`config.mk`:
```
export PLATFORM = ihp-sg13g2
export DESIGN_NAME = instruction_fetch_queue
export DESIGN_NICKNAME = d
export VERILOG_FILES = /design/src/rtl/instruction_fetch_queue.sv
export SDC_FILE = /design/constraint.sdc
export NUM_CORES = 1
export LEC_CHECK = 0
export BUFFER_PORTS_ARGS = -buffer_cell sg13g2_buf_2
export CAP_MARGIN = 25
export CORE_MARGIN = 20
export CORE_UTILIZATION = 30
export CTS_CLUSTER_SIZE = 6
export DETAILED_ROUTE_END_ITERATION = 8
export HOLD_SLACK_MARGIN = 0.08
export PLACE_DENSITY = 0.54
export SLEW_MARGIN = 20
export SYNTH_ARGS = -nofsm -noshare
export SYNTH_HDL_FRONTEND = slang
export SYNTH_SLANG_ARGS = --single-unit
```
`constraint.sdc`:
```
create_clock -name Clk -period 1.45 [get_ports Clk]
set_clock_uncertainty 0.05 [all_clocks]
set_input_delay 0.29 -clock Clk [delete_from_list [all_inputs] [get_ports Clk]]
set_output_delay 0.29 -clock Clk [all_outputs]
set_load 0.05 [all_outputs]
```
`src/rtl/instruction_fetch_queue.sv`:
```
// Instruction prefetch queue: issues sequential fetches against a one-cycle memory
// and buffers returned instructions with their PCs, flushing on branch redirect.
module instruction_fetch_queue #(
    parameter int                WIDTH    = 32,
    parameter int                ADDR_W   = 32,
    parameter int                DEPTH    = 4,
    parameter logic [ADDR_W-1:0] RESET_PC = '0,
    parameter logic [ADDR_W-1:0] PC_STEP  = ADDR_W'(32'd4)
) (
    input  logic                     Clk,
    input  logic                     Reset,
    input  logic                     Redirect,
    input  logic [ADDR_W-1:0]        Redirect_Addr,
    output logic                     Mem_Req,
    output logic [ADDR_W-1:0]        Mem_Addr,
    input  logic [WIDTH-1:0]         Mem_Data,
    output logic [WIDTH-1:0]         Instr,
    output logic [ADDR_W-1:0]        Instr_PC,
    output logic                     Instr_Valid,
    input  logic                     Instr_Ready,
    output logic [$clog2(DEPTH):0]   Count
);

    localparam int                PTR_W   = $clog2(DEPTH);
    localparam int                CNT_W   = PTR_W + 1;
    localparam logic [CNT_W:0]    DEPTH_C = (CNT_W + 1)'(DEPTH);

    logic [WIDTH-1:0]  data_mem_r [DEPTH];
    logic [ADDR_W-1:0] pc_mem_r   [DEPTH];
    logic [PTR_W-1:0]  rd_ptr_r;
    logic [PTR_W-1:0]  wr_ptr_r;
    logic [CNT_W-1:0]  count_r;
    logic [ADDR_W-1:0] fpc_r;
    logic              inflight_r;
    logic [ADDR_W-1:0] inflight_pc_r;

    logic              head_valid_s;
    logic              pop_s;
    logic              push_s;
    logic              issue_s;
    logic [CNT_W:0]    occupancy_s;
    logic [WIDTH-1:0]  instr_s;
    logic [ADDR_W-1:0] instr_pc_s;

    // Credit check, handshake decode and head-of-queue presentation.
    always_comb begin
        head_valid_s = Reset & (count_r != '0);
        pop_s        = head_valid_s & Instr_Ready;
        push_s       = inflight_r;
        // Entries held plus the response already on its way must leave room for one more.
        occupancy_s  = {1'b0, count_r} + {{CNT_W{1'b0}}, inflight_r}
                     - {{CNT_W{1'b0}}, pop_s};
        issue_s      = Reset & ~Redirect & (occupancy_s < DEPTH_C);
        if (head_valid_s) begin
            instr_s    = data_mem_r[rd_ptr_r];
            instr_pc_s = pc_mem_r[rd_ptr_r];
        end else begin
            instr_s    = '0;
            instr_pc_s = '0;
        end
    end

    assign Mem_Req     = issue_s;
    assign Mem_Addr    = fpc_r;
    assign Instr       = instr_s;
    assign Instr_PC    = instr_pc_s;
    assign Instr_Valid = head_valid_s;
    assign Count       = count_r;

    // Fetch PC, in-flight tracking, pointers and occupancy; Redirect outranks everything but reset.
    always_ff @(posedge Clk) begin
        if (!Reset) begin
            fpc_r         <= RESET_PC;
            inflight_r    <= 1'b0;
            inflight_pc_r <= '0;
            rd_ptr_r      <= '0;
            wr_ptr_r      <= '0;
            count_r       <= '0;
        end else if (Redirect) begin
            fpc_r         <= Redirect_Addr;
            inflight_r    <= 1'b0;
            inflight_pc_r <= inflight_pc_r;
            rd_ptr_r      <= '0;
            wr_ptr_r      <= '0;
            count_r       <= '0;
        end else begin
            inflight_r <= issue_s;
            if (issue_s) begin
                fpc_r         <= fpc_r + PC_STEP;
                inflight_pc_r <= fpc_r;
            end else begin
                fpc_r         <= fpc_r;
                inflight_pc_r <= inflight_pc_r;
            end
            if (push_s) begin
                wr_ptr_r <= wr_ptr_r + PTR_W'(1'b1);
            end else begin
                wr_ptr_r <= wr_ptr_r;
            end
            if (pop_s) begin
                rd_ptr_r <= rd_ptr_r + PTR_W'(1'b1);
            end else begin
                rd_ptr_r <= rd_ptr_r;
            end
            case ({push_s, pop_s})
                2'b10:   count_r <= count_r + CNT_W'(1'b1);
                2'b01:   count_r <= count_r - CNT_W'(1'b1);
                default: count_r <= count_r;
            endcase
        end
    end

    // Queue storage; a response arriving alongside reset or Redirect is dropped.
    always_ff @(posedge Clk) begin
        if (Reset && !Redirect && push_s) begin
            data_mem_r[wr_ptr_r] <= Mem_Data;
            pc_mem_r[wr_ptr_r]   <= inflight_pc_r;
        end else begin
            data_mem_r[wr_ptr_r] <= data_mem_r[wr_ptr_r];
            pc_mem_r[wr_ptr_r]   <= pc_mem_r[wr_ptr_r];
        end
    end

endmodule

```
Yosys cells after proc, flatten, opt, wreduce, memory -nomap -nowiden --
Memories as Yosys holds them, arrays and structs flattened. A register that Yosys moved wholly into a read port is not among the register bits. Index checks and enable logic that the tools add are counted.
Storage, ports and cells: word-level logic and storage cells 50, input port bits 68, memories 2, register bits 72, bits in writable memories 256
Memories:
- data_mem_r | depth 4, width 32, rd ports 1, clocked after Yosys merged registers in 1, write ports 1, line 28 | logic [WIDTH-1:0] data_mem_r [DEPTH];
- pc_mem_r | depth 4, width 32, rd ports 1, clocked after Yosys merged registers in 1, write ports 1, line 29 | logic [ADDR_W-1:0] pc_mem_r [DEPTH];
Cells by class: eq/ne operators 3, bitwise gates (word level) 8, magnitude comparators 1, muxes and demuxes 14, add/sub/neg operators 7, reductions and logical operators 9
Operators with widths (count):
- $mux 32 | 6
- $add 32x3->32 const B | 1
- $mux 2 | 4
- $pmux 3 s2 | 1
- $add 2x1->2 const B | 2
- $add 3x1->4 | 1
- $and 1x1->1 | 4
- $lt 4x3->1 const B | 1
- $reduce_and 2->1 | 2
- $reduce_bool 2->1 | 2
- $sub 4x1->4 | 1
- $add 3x1->3 const B | 1
- $mux 1 | 3
- $reduce_bool 3->1 | 1
- $sub 3x1->3 const B | 1
- $eq 2x1->1 const B | 1
- $eq 2x2->1 const B | 1
- $logic_and 1x1->1 | 2
- $not 1->1 | 2
- $or 1x1->1 | 2
- $reduce_or 2->1 | 1
- $logic_not 1->1 | 1
- $ne 0x0->1 | 1

Logic depth before layout (Yosys ltp) --
Gate-level depths: netlist (run 1).
depth after elaboration 8, mapped depth 11, depth with buffers taken out 8

Least setup slack after synthesis (run 1) --
OpenSTA, ideal clock, no wires.
path type reg2out, start register count_r[2], in the netlist Count[2], end output port Instr[22], required time 1.110 ns, setup slack -0.123 ns, data arrival time 1.233 ns, stages on the path, launching flop included 7, path through dfrbpq_1 > buf_1 > nor3_1 > nor2b_1 > buf_1 > buf_1 > and2_1
On the way: cells in the longest elaborated chain, start to end 3
Ends and longest elaborated chain:
- start, declared | line 32 | logic [CNT_W-1:0] count_r;
- start signal, assigned | line 106 | 2'b10: count_r <= count_r + CNT_W'(1'b1);
- start signal, assigned | line 107 | 2'b01: count_r <= count_r - CNT_W'(1'b1);
- start signal, assigned | line 108 | default: count_r <= count_r;
- $reduce_bool 3->1 | line 47 | head_valid_s = Reset & (count_r != '0);
- $and 1x1->1 | line 47
- net Instr_Valid | line 19 | output logic Instr_Valid,
- $mux 32 | line 54 | if (head_valid_s) begin
- end, declared | line 17 | output logic [WIDTH-1:0] Instr,
The timed path passes the listed nets, and every way through them passes these cells.

Worst setup path after layout (run 1) --
start register count_r[1], in the netlist Count[1], end register count_r[2], in the netlist Count[2]
On the way: cells in the longest elaborated chain, start to end 5, elaborated cells between the ends (all ways) 9, those cells by class add/sub (2); eq/ne (2); mux (1); bitwise (2); reduce/logical (2)
Ends and longest elaborated chain:
- $reduce_bool 3->1 | line 47
- $and 1x1->1 | line 47
- $and 1x1->1 | line 48 | pop_s = head_valid_s & Instr_Ready;
- $eq 2x1->1 / $eq 2x2->1 (equally long branches) | line 105 | case ({push_s, pop_s})
- $pmux 3 s2 / $reduce_bool 2->1 (equally long branches)
Parallel ways exist; a longest one is shown, timed or not. A chain may end at the register's enable or synchronous reset.

==> reports/qor.yml, run 1 <==
drt:
  drt-total-wl_mm: 57.8
  vias: 9715
  wl_per_cell_um: 32.7
  via_per_inst: 5.49
  drc_errors: 0
  dr.first_iter.drc_count: 320
  first_pass_iters: 4
  final_antenna_net_count: 0
global_routing:
  grt_start_max_net_pins: 9
  grt_pass1_wl_mm: 84.7
  grt_usage_pct: 6.34
  antenna_found_initial: 0
  grt_pass1_vias: 10900
  overflow: 0
final_layout:
  instances_no_fill: 1769
  fillCellCount: 5203
  antenna_cells: 0
  synthToLayoutAreaGrowth_pct: 39.3
  nets: 1828
  layout-drive-gt1-share_pct: 23.8
  post-route-cell-area_um2: 38500
worst_hold_path:
  hold_path_class: "primary input to flip-flop"
clocking:
  clk_pin_slew_ps: 20
  numCtsBuffers: 64
  cts_tree: "built"
  clk_latency_ps: 290
  cts-htree-levels: 3
  clock_path_buffers: 3
  cts_hold_buf: 0
  cts-root-buf: "buf_16"
  clock-sinks: 330
floorplan:
  ios: 169
  initial_core_util_pct: 30.5
  rows: 79
  fp.dieW_um: 344
  die_area_um2: 118000
  die_y_um: 344
  core_um2: 90600
  tap_cells: 0
worst_setup_path:
  cp_max_fo: 4
  crit_path_start_kind: "flip-flop"
  cp_top_family: "buffers and inverters"
  crit_top_cell: "buf_1"
  critical_path_arrival_ps: 1740
  cp_data_required_time_ps: 1560
  cp-end-kind: "flip-flop"
  worstSetupPathType: "flip-flop to flip-flop"
  crit_buf_inv: 13
  cpPeakStageDelay_ps: 200
  crit_chain: "and2_1, buf_1, buf_1, buf_1, buf_1, buf_1, buf_1, buf_1, buf_1, buf_1, buf_1, buf_1, buf_1, buf_1, and4_1, nor3_1"
  slowest_stage: "dfrbpq_2"
power:
  p_int_w: 0.0203
  power_density_nw_per_um2: 628
  vdd_drop_max_mv: 12.9
  leakage_nw: 3610
  sw_frac_of_total_pct: 16.2
  p_switching_w: 0.00391
  seqPwrFrac_pct: 54.4
  clock_power_share_pct: 40.0
  combPwrFrac_pct: 5.6
timing:
  clock.fmax_ghz: 0.612
  finalSetupTns_ps: -3390
  fanout_violations: 0
  maxSlewViolCount: 0
  worst_pin_slew_ps: 266
  finalHoldViolCount: 0
  relSlewSlack_pct: 89.4
  post-route-period-util_pct: 113
  fin_ws_ps: -184
  rsz0062_at_grt: "yes"
  min_period_ps: 1630
  setup_viol: 86
placement:
  hpwlAfterDp_mm: 43.8
  gp_congestion: 0.503
  post-place-ws_ps: -98.3
  port_buffers: 168
  dp.cells: 1665
  place_area_um2: 33600
run:
  drv_cap: 0
synth:
  synth_cell_types: 33
  yosysSeqAreaShare_pct: 58.5
  synth_most_common_cell: "dfrbpq_1"
  synth_top_cells_by_count: "dfrbpq_1, mux2_1, and2_1, mux4_1, buf_1"
  synth_top_area_share_pct: 58.5
  synthFlopType: "dfrbpq_1"
  synth-seq-cells: 330
  syn-cell-area_um2: 27600
  yosysWarningCount: 1
  yosysTopAreaCell: "dfrbpq_1"
  synthCells: 1064
  synthTopCellsByArea: "dfrbpq_1, mux2_1, mux4_1, and2_1, xor2_1"
  postSynthAreaPerCell_um2: 26.0
status:
  violations: "setup timing"
  outcome: "finished with violations"
==> metrics by stage <==
stage,hold slack [ps],power (W),util [%]
after global routing,94.9,0.0248,42.5
after global placement,258,0.0145,37.0
final,153,0.0242,42.5
after floorplan,249,0.0141,-
after detailed placement,259,0.0145,37.0
after CTS,92.0,0.0243,42.1
==> sequential cells by signal (all words and copies together), names as in the netlist, named ones only <==
register       cells
wr_ptr_r           2
rd_ptr_r           2
pc_mem_r         128
inflight_pc_r     32
Mem_Addr          32
inflight_r         1
data_mem_r       128
Count              3
==> placed cells by master (no fill, tap or decap), drive strengths merged <==
cell    Yosys  layout
buf        83     459
tiehi       1     330
dfrbpq    330     330
mux2      291     291
and2      106     106
mux4       64      64
o21ai      32      32
nand3      24      24
xor2       24      24
a21oi      23      23
nand4      14      14
nor2       13      13
nand2      10      10
inv         9       9
xnor2       8       8
a21o        6       6
nor3        6       6
nor2b       5       5
and4        4       4
a221oi      3       3
nor4        3       3
and3        2       2
or3         1       1
a22oi       1       1
nand2b      1       1
==> worst paths after layout <==
| check | start | end | slack, ps | depth (start not counted) |
|---|---|---|---|---|
| max | Count[1] | Count[2] | -180 | 16 |
| min | Redirect_Addr[7] | Mem_Addr[7] | 150 | 3 |
| max reg2reg | Count[1] | Count[2] | -180 | 16 |
| min reg2reg | data_mem_r[1][12] | data_mem_r[1][12] | 260 | 1 |
==> worst reg2reg max path, stage delays in order, from the launching register on <==
cell	delay (ps)
dfrbpq_2	200
and2_1	120
buf_1	90
buf_1	70
buf_1	70
buf_1	80
buf_1	70
buf_1	60
buf_1	60
buf_1	60
buf_1	70
buf_1	80
buf_1	90
buf_1	80
buf_1	70
and4_1	150
nor3_1	30
==> area by class of cell <==
class / count / area (µm²) / area share [%]
Timing Repair Buffer: 384 / 6150 / 16.0
Multi-Input combinational cell: 641 / 10700 / 27.8
Inverter: 9 / 63.5 / 0.165
Sequential cell: 330 / 16200 / 42.0
Tie cell: 330 / 2400 / 6.22
Clock buffer: 75 / 3020 / 7.84
==> timing repair <==
item	4_1_cts	5_1_grt
endpoints found under the setup margin	66	120
setup buffers	13	18
gates resized for setup	174	24
pin swaps	57	17
==> per-layer routing <==
layer   wire length [µm]  share of wire [%]  track usage, %  vias up
Metal1                 -                  -               -     5260
Metal2             30800                 53            15.1     4378
Metal3             26500                 46            10.7       77
Metal4               455               0.79               0        0
Metal5                 0                  0               0        -
==> power by group through the flow <==
stage               registers (W)  logic (W)  clock network [W]
floorplan                  0.0133   0.000807                  0
global placement           0.0132    0.00128                  0
detailed placement         0.0133    0.00128                  0
CTS                        0.0132    0.00135            0.00977
finish                     0.0132    0.00136            0.00967
global route               0.0132    0.00148             0.0101
==> kinds of logic after synthesis <==
| group | count (synthesis) | share of synthesized area (%) |
|---|---|---|
| mux | 355 | 27.9 |
| flops | 330 | 58.5 |
| simple gates | 189 | 6.35 |
| buf+inv | 92 | 3.26 |
| compound gates | 65 | 2.28 |
| xor+xnor | 32 | 1.68 |
| other cells | 1 | 0.0263 |
No activity file was read; power rests on OpenSTA's default activity.
==> inputs of run 2 (changes only) <==
--- a/config.mk
+++ b/config.mk
@@ -8,5 +8,4 @@
 export BUFFER_PORTS_ARGS = -buffer_cell sg13g2_buf_2
 export CAP_MARGIN = 25
-export CORE_MARGIN = 20
 export CORE_UTILIZATION = 30
 export CTS_CLUSTER_SIZE = 6
--- a/constraint.sdc
+++ b/constraint.sdc
@@ -3,3 +3,3 @@
 set_input_delay 0.29 -clock Clk [delete_from_list [all_inputs] [get_ports Clk]]
 set_output_delay 0.29 -clock Clk [all_outputs]
-set_load 0.05 [all_outputs]
+set_load 0.01 [all_outputs]
==> reports/qor.yml, run 2 (synthesized netlist as in run 1, its figures left out) <==
status:
  outcome: "finished with violations"
  violations: "setup timing"
floorplan:
  rows: 79
  die_area_um2: 115000
  tap_cells: 0
  initial_core_util_pct: 30.6
  ios: 169
  die_y_um: 339
  fp.dieW_um: 339
  core_um2: 90400
worst_setup_path:
  cp_data_required_time_ps: 1110
  cpPeakStageDelay_ps: 270
  crit_path_start_kind: "flip-flop"
  worstSetupPathType: "flip-flop to output pin"
  crit_buf_inv: 3
  cp_max_fo: 6
  crit_chain: "buf_16, buf_1, mux4_1, and2_2, buf_2"
  cp_top_family: "buffers and inverters"
  r2r-start: "Mem_Addr[8]"
  slowest_stage: "dfrbpq_2"
  critical_path_arrival_ps: 1210
  cp-end-kind: "output pin"
power:
  clock_power_share_pct: 39.8
  p_int_w: 0.0202
  power_density_nw_per_um2: 643
  p_total_w: 0.0238
  seqPwrFrac_pct: 55.2
  sw_frac_of_total_pct: 15.4
  leakage_nw: 3640
  vdd_drop_max_mv: 14.1
  combPwrFrac_pct: 5.0
  p_switching_w: 0.00367
final_layout:
  synthToLayoutAreaGrowth_pct: 34.2
  antenna_cells: 0
  post-route-cell-area_um2: 37100
  nets: 1803
  fillCellCount: 5268
  final_common_cell: "tiehi"
  top_regs: "data_mem_r (128), pc_mem_r (128)"
  mostFrequentLayoutCells: "tiehi, dfrbpq_1, mux2_1"
  layout-drive-gt1-share_pct: 20.6
  instances_no_fill: 1734
timing:
  post-route-period-util_pct: 107
  min_period_ps: 1550
  finalHoldViolCount: 0
  fanout_violations: 0
  setup_viol: 61
  relSlewSlack_pct: 91.3
  clock.fmax_ghz: 0.645
  maxSlewViolCount: 0
  fin_ws_ps: -102
  worst_pin_slew_ps: 219
  finalSetupTns_ps: -3180
  rsz0062_at_grt: "yes"
  hold_slack_ps: 131
drt:
  vias: 9579
  drc_errors: 0
  wl_per_cell_um: 31.9
  route.metal3.wl_mm: 25.5
  final_antenna_net_count: 0
  drt-total-wl_mm: 55.3
  wl_metal2_mm: 29.5
  wl_metal4_um: 263
  via_per_inst: 5.52
  first_pass_iters: 4
  dr.first_iter.drc_count: 298
global_routing:
  grt_pass1_wl_mm: 83.0
  antenna_found_initial: 0
  grt_usage_pct: 6.31
  grt_pass1_vias: 10700
  grt_start_max_net_pins: 9
  overflow: 0
worst_hold_path:
  hold_start: "Redirect_Addr[11]"
  hold_path_class: "primary input to flip-flop"
clocking:
  clk_latency_ps: 290
  cts_tree: "built"
  clk_pin_slew_ps: 20
  clock-sinks: 330
  cts-root-buf: "buf_16"
  numCtsBuffers: 64
  cts-htree-levels: 3
  clock_path_buffers: 3
placement:
  dp.cells: 1653
  gp_congestion: 0.508
  place_area_um2: 33400
  hpwlAfterDp_mm: 42.1
  port_buffers: 168
run:
  drv_cap: 0
[run 2: changes by cell type in the layout (fill, tap and decap cells not counted), moves of 5 or more]
cell,change
buf_2,+65
buf_4,-9
buf_16,-5
and2_1,+54
buf_8,-57
buf_1,-29
and2_2,-54
[run 2: area by class of cell]
type	count	area [µm²]	share of cell area, %
multi-input cells	641	10600	28.6
flip-flops and latches	330	16200	43.6
tie cells	330	2400	6.46
repair buffers	359	4900	13.2
clock buffers	65	2950	7.95
inverters	9	63.5	0.171
[run 2: metrics by stage]
stage          utilization, %  setup slack [ps]
2_1_floorplan               -             -16.8
3_3_place_gp             36.9             -97.0
3_5_place_dp             36.9              -117
4_1_cts                  40.7              -158
5_1_grt                  41.0              -227
6_report                 41.0              -102
[run 2: final timing paths]
path | end | cells after the start | slack, ps
hold / removal | Mem_Addr[11] | 3 | 130
setup reg to reg | Mem_Addr[29] | 8 | 50
hold reg to reg | data_mem_r[2][20] | 1 | 260
setup / recovery | Instr_PC[16] | 5 | -100
[run 2: worst reg2reg max path, stage delays in order, from the launching register on]
cell and delay (ps):
dfrbpq_1 170, and4_1 170, nand3_1 130, buf_4 120, a221oi_1 120, buf_2 170
nand4_1 140, xor2_1 130, a21oi_1 80
[run 2: power groups by stage]
stage | logic, W | registers [W] | clock network (W)
floorplan | 0.000768 | 0.0132 | 0
global placement | 0.00116 | 0.0132 | 0
detailed placement | 0.00116 | 0.0132 | 0
CTS | 0.00119 | 0.0132 | 0.00963
global route | 0.00131 | 0.0132 | 0.0100
finish | 0.00119 | 0.0132 | 0.00949
[run 2: repair_timing]
action / in CTS / in global routing
setup buffers: 10 / 7
setup endpoints to repair: 67 / 97
gates resized for setup: 47 / 22
hold buffers: 0 / 0
pin swaps: 38 / 32
[run 2: routing by layer]
| metal | GRT usage, % | vias to the layer above | share of wire, % |
|---|---|---|---|
| Metal5 | 0 | - | 0 |
| Metal4 | 0 | 0 | 0.48 |
| Metal3 | 10.7 | 54 | 46 |
| Metal2 | 14.9 | 4323 | 53 |
| Metal1 | - | 5202 | - |
==> inputs of run 3 (changes only) <==
Settings changed: GPL_TIMING_DRIVEN set to 0.
Clock period 1.45 ns to 1.4 ns, I/O delays scaled along.
==> reports/qor.yml, run 3 (synthesized netlist as in run 1, its figures left out) <==
worst_setup_path:
  cp_top_family: "buffers and inverters"
  cp_max_fo: 6
  critical_path_arrival_ps: 1260
  worstSetupPathType: "flip-flop to output pin"
  crit_path_start_kind: "flip-flop"
  cp_data_required_time_ps: 1070
  cp-end-kind: "output pin"
  crit_buf_inv: 5
  crit_chain: "and2_1, a21o_1, a22oi_1, buf_8, nand2_2, inv_8, buf_16, buf_16, buf_8"
  cpPeakStageDelay_ps: 210
  r2r-start: "Count[0]"
  slowest_stage: "dfrbpq_2"
  crit_start: "Count[0]"
placement:
  port_buffers: 166
  place_area_um2: 32000
  dp.cells: 1629
  post-place-ws_ps: -862
  gp_congestion: 0.503
  hpwlAfterDp_mm: 45.4
timing:
  worst_pin_slew_ps: 347
  min_period_ps: 1590
  fanout_violations: 0
  clock.fmax_ghz: 0.628
  fin_ws_ps: -193
  finalHoldViolCount: 0
  post-route-period-util_pct: 114
  setup_viol: 115
  maxSlewViolCount: 0
  relSlewSlack_pct: 86.2
  rsz0062_at_grt: "yes"
  hold_slack_ps: 133
floorplan:
  rows: 79
  initial_core_util_pct: 30.6
  core_um2: 90400
  ios: 169
  tap_cells: 0
  die_area_um2: 115000
  die_y_um: 339
  fp.dieW_um: 339
final_layout:
  top_regs: "data_mem_r (128), pc_mem_r (128)"
  instances_no_fill: 1752
  layout-drive-gt1-share_pct: 23.7
  fillCellCount: 5239
  post-route-cell-area_um2: 37800
  mostFrequentLayoutCells: "tiehi, dfrbpq_1, mux2_1"
  synthToLayoutAreaGrowth_pct: 36.7
  final_util_pct: 41.8
  nets: 1821
  antenna_cells: 0
  final_common_cell: "tiehi"
power:
  p_int_w: 0.0209
  seqPwrFrac_pct: 55.1
  combPwrFrac_pct: 5.0
  clock_power_share_pct: 39.8
  sw_frac_of_total_pct: 15.5
  leakage_nw: 3610
  power_density_nw_per_um2: 655
  vdd_drop_max_mv: 11.8
  p_switching_w: 0.00384
drt:
  via_per_inst: 5.52
  drt-total-wl_mm: 61.0
  wl_metal2_mm: 33.3
  wl_per_cell_um: 34.8
  wl_metal4_um: 542
  vias: 9678
  first_pass_iters: 4
  dr.first_iter.drc_count: 412
  route.metal3.wl_mm: 27.2
  drc_errors: 0
  final_antenna_net_count: 0
  top_layer: "Metal4"
clocking:
  numCtsBuffers: 64
  clk_pin_slew_ps: 20
  clock-sinks: 330
  cts_tree: "built"
  cts-htree-levels: 3
  clock_path_buffers: 3
  cts-root-buf: "buf_16"
  clk_latency_ps: 290
  cts_hold_buf: 0
status:
  violations: "setup timing"
  outcome: "finished with violations"
worst_hold_path:
  hold_start: "Redirect_Addr[13]"
  hold_path_class: "primary input to flip-flop"
global_routing:
  antenna_found_initial: 0
  grt_pass1_wl_mm: 88.6
  grt_usage_pct: 6.86
  overflow: 0
  grt_pass1_vias: 10800
  grt_start_max_net_pins: 9
run:
  drv_cap: 0
[run 3: cell count changes in the layout (fill, tap and decap cells not counted), sizes merged]
| cell | previous run | this run |
|---|---|---|
| buf | 424 | 442 |
[run 3: layout make-up]
type / count / area, µm² / share of cell area (%)
flip-flops and latches: 330 / 16200 / 42.9
multi-input cells: 641 / 10700 / 28.2
repair buffers: 303 / 4250 / 11.3
clock buffers: 65 / 2950 / 7.80
tie cells: 330 / 2400 / 6.34
plain buffers: 74 / 1270 / 3.36
inverters: 9 / 65.3 / 0.173
[run 3: path summary, 6_finish.rpt]
| check | slack [ps] | depth (start not counted) | endpoint |
|---|---|---|---|
| worst min register to register | 260 | 1 | pc_mem_r[3][27] |
| worst min-delay path | 130 | 3 | Mem_Addr[13] |
| worst max register to register | -130 | 12 | inflight_pc_r[13] |
| worst max-delay path | -190 | 9 | Mem_Req |
[run 3: power groups by stage]
stage	registers, W	clock network (W)	logic, W
after floorplan	0.0137	0	0.000795
after global placement	0.0137	0	0.00109
after detailed placement	0.0137	0	0.00112
after CTS	0.0137	0.00998	0.00122
after global routing	0.0137	0.0104	0.00136
final	0.0137	0.00986	0.00125
[run 3: tightest hold or removal path, cell delays in order]
cell and delay, ps:
buf_2 60, nand3_1 40, o21ai_1 40
[run 3: repair_timing]
item / 4_1_cts / 5_1_grt
setup buffers: 41 / 28
resized for setup: 296 / 52
pin swaps: 25 / 26
endpoints found under the setup margin: 369 / 319
[run 3: layer usage]
layer	track usage [%]	vias up
Metal4	0	0
Metal5	0	-
Metal1	-	5254
Metal3	11.2	68
Metal2	16.7	4356
[run 3: per-stage QoR]
| step | setup TNS, ps | power (W) |
|---|---|---|
| after global routing | -23350 | 0.0254 |
| final | -11760 | 0.0248 |
| after global placement | -109090 | 0.0148 |
| after detailed placement | -239770 | 0.0149 |
| after floorplan | -1620 | 0.0145 |
| after CTS | -16910 | 0.0249 |
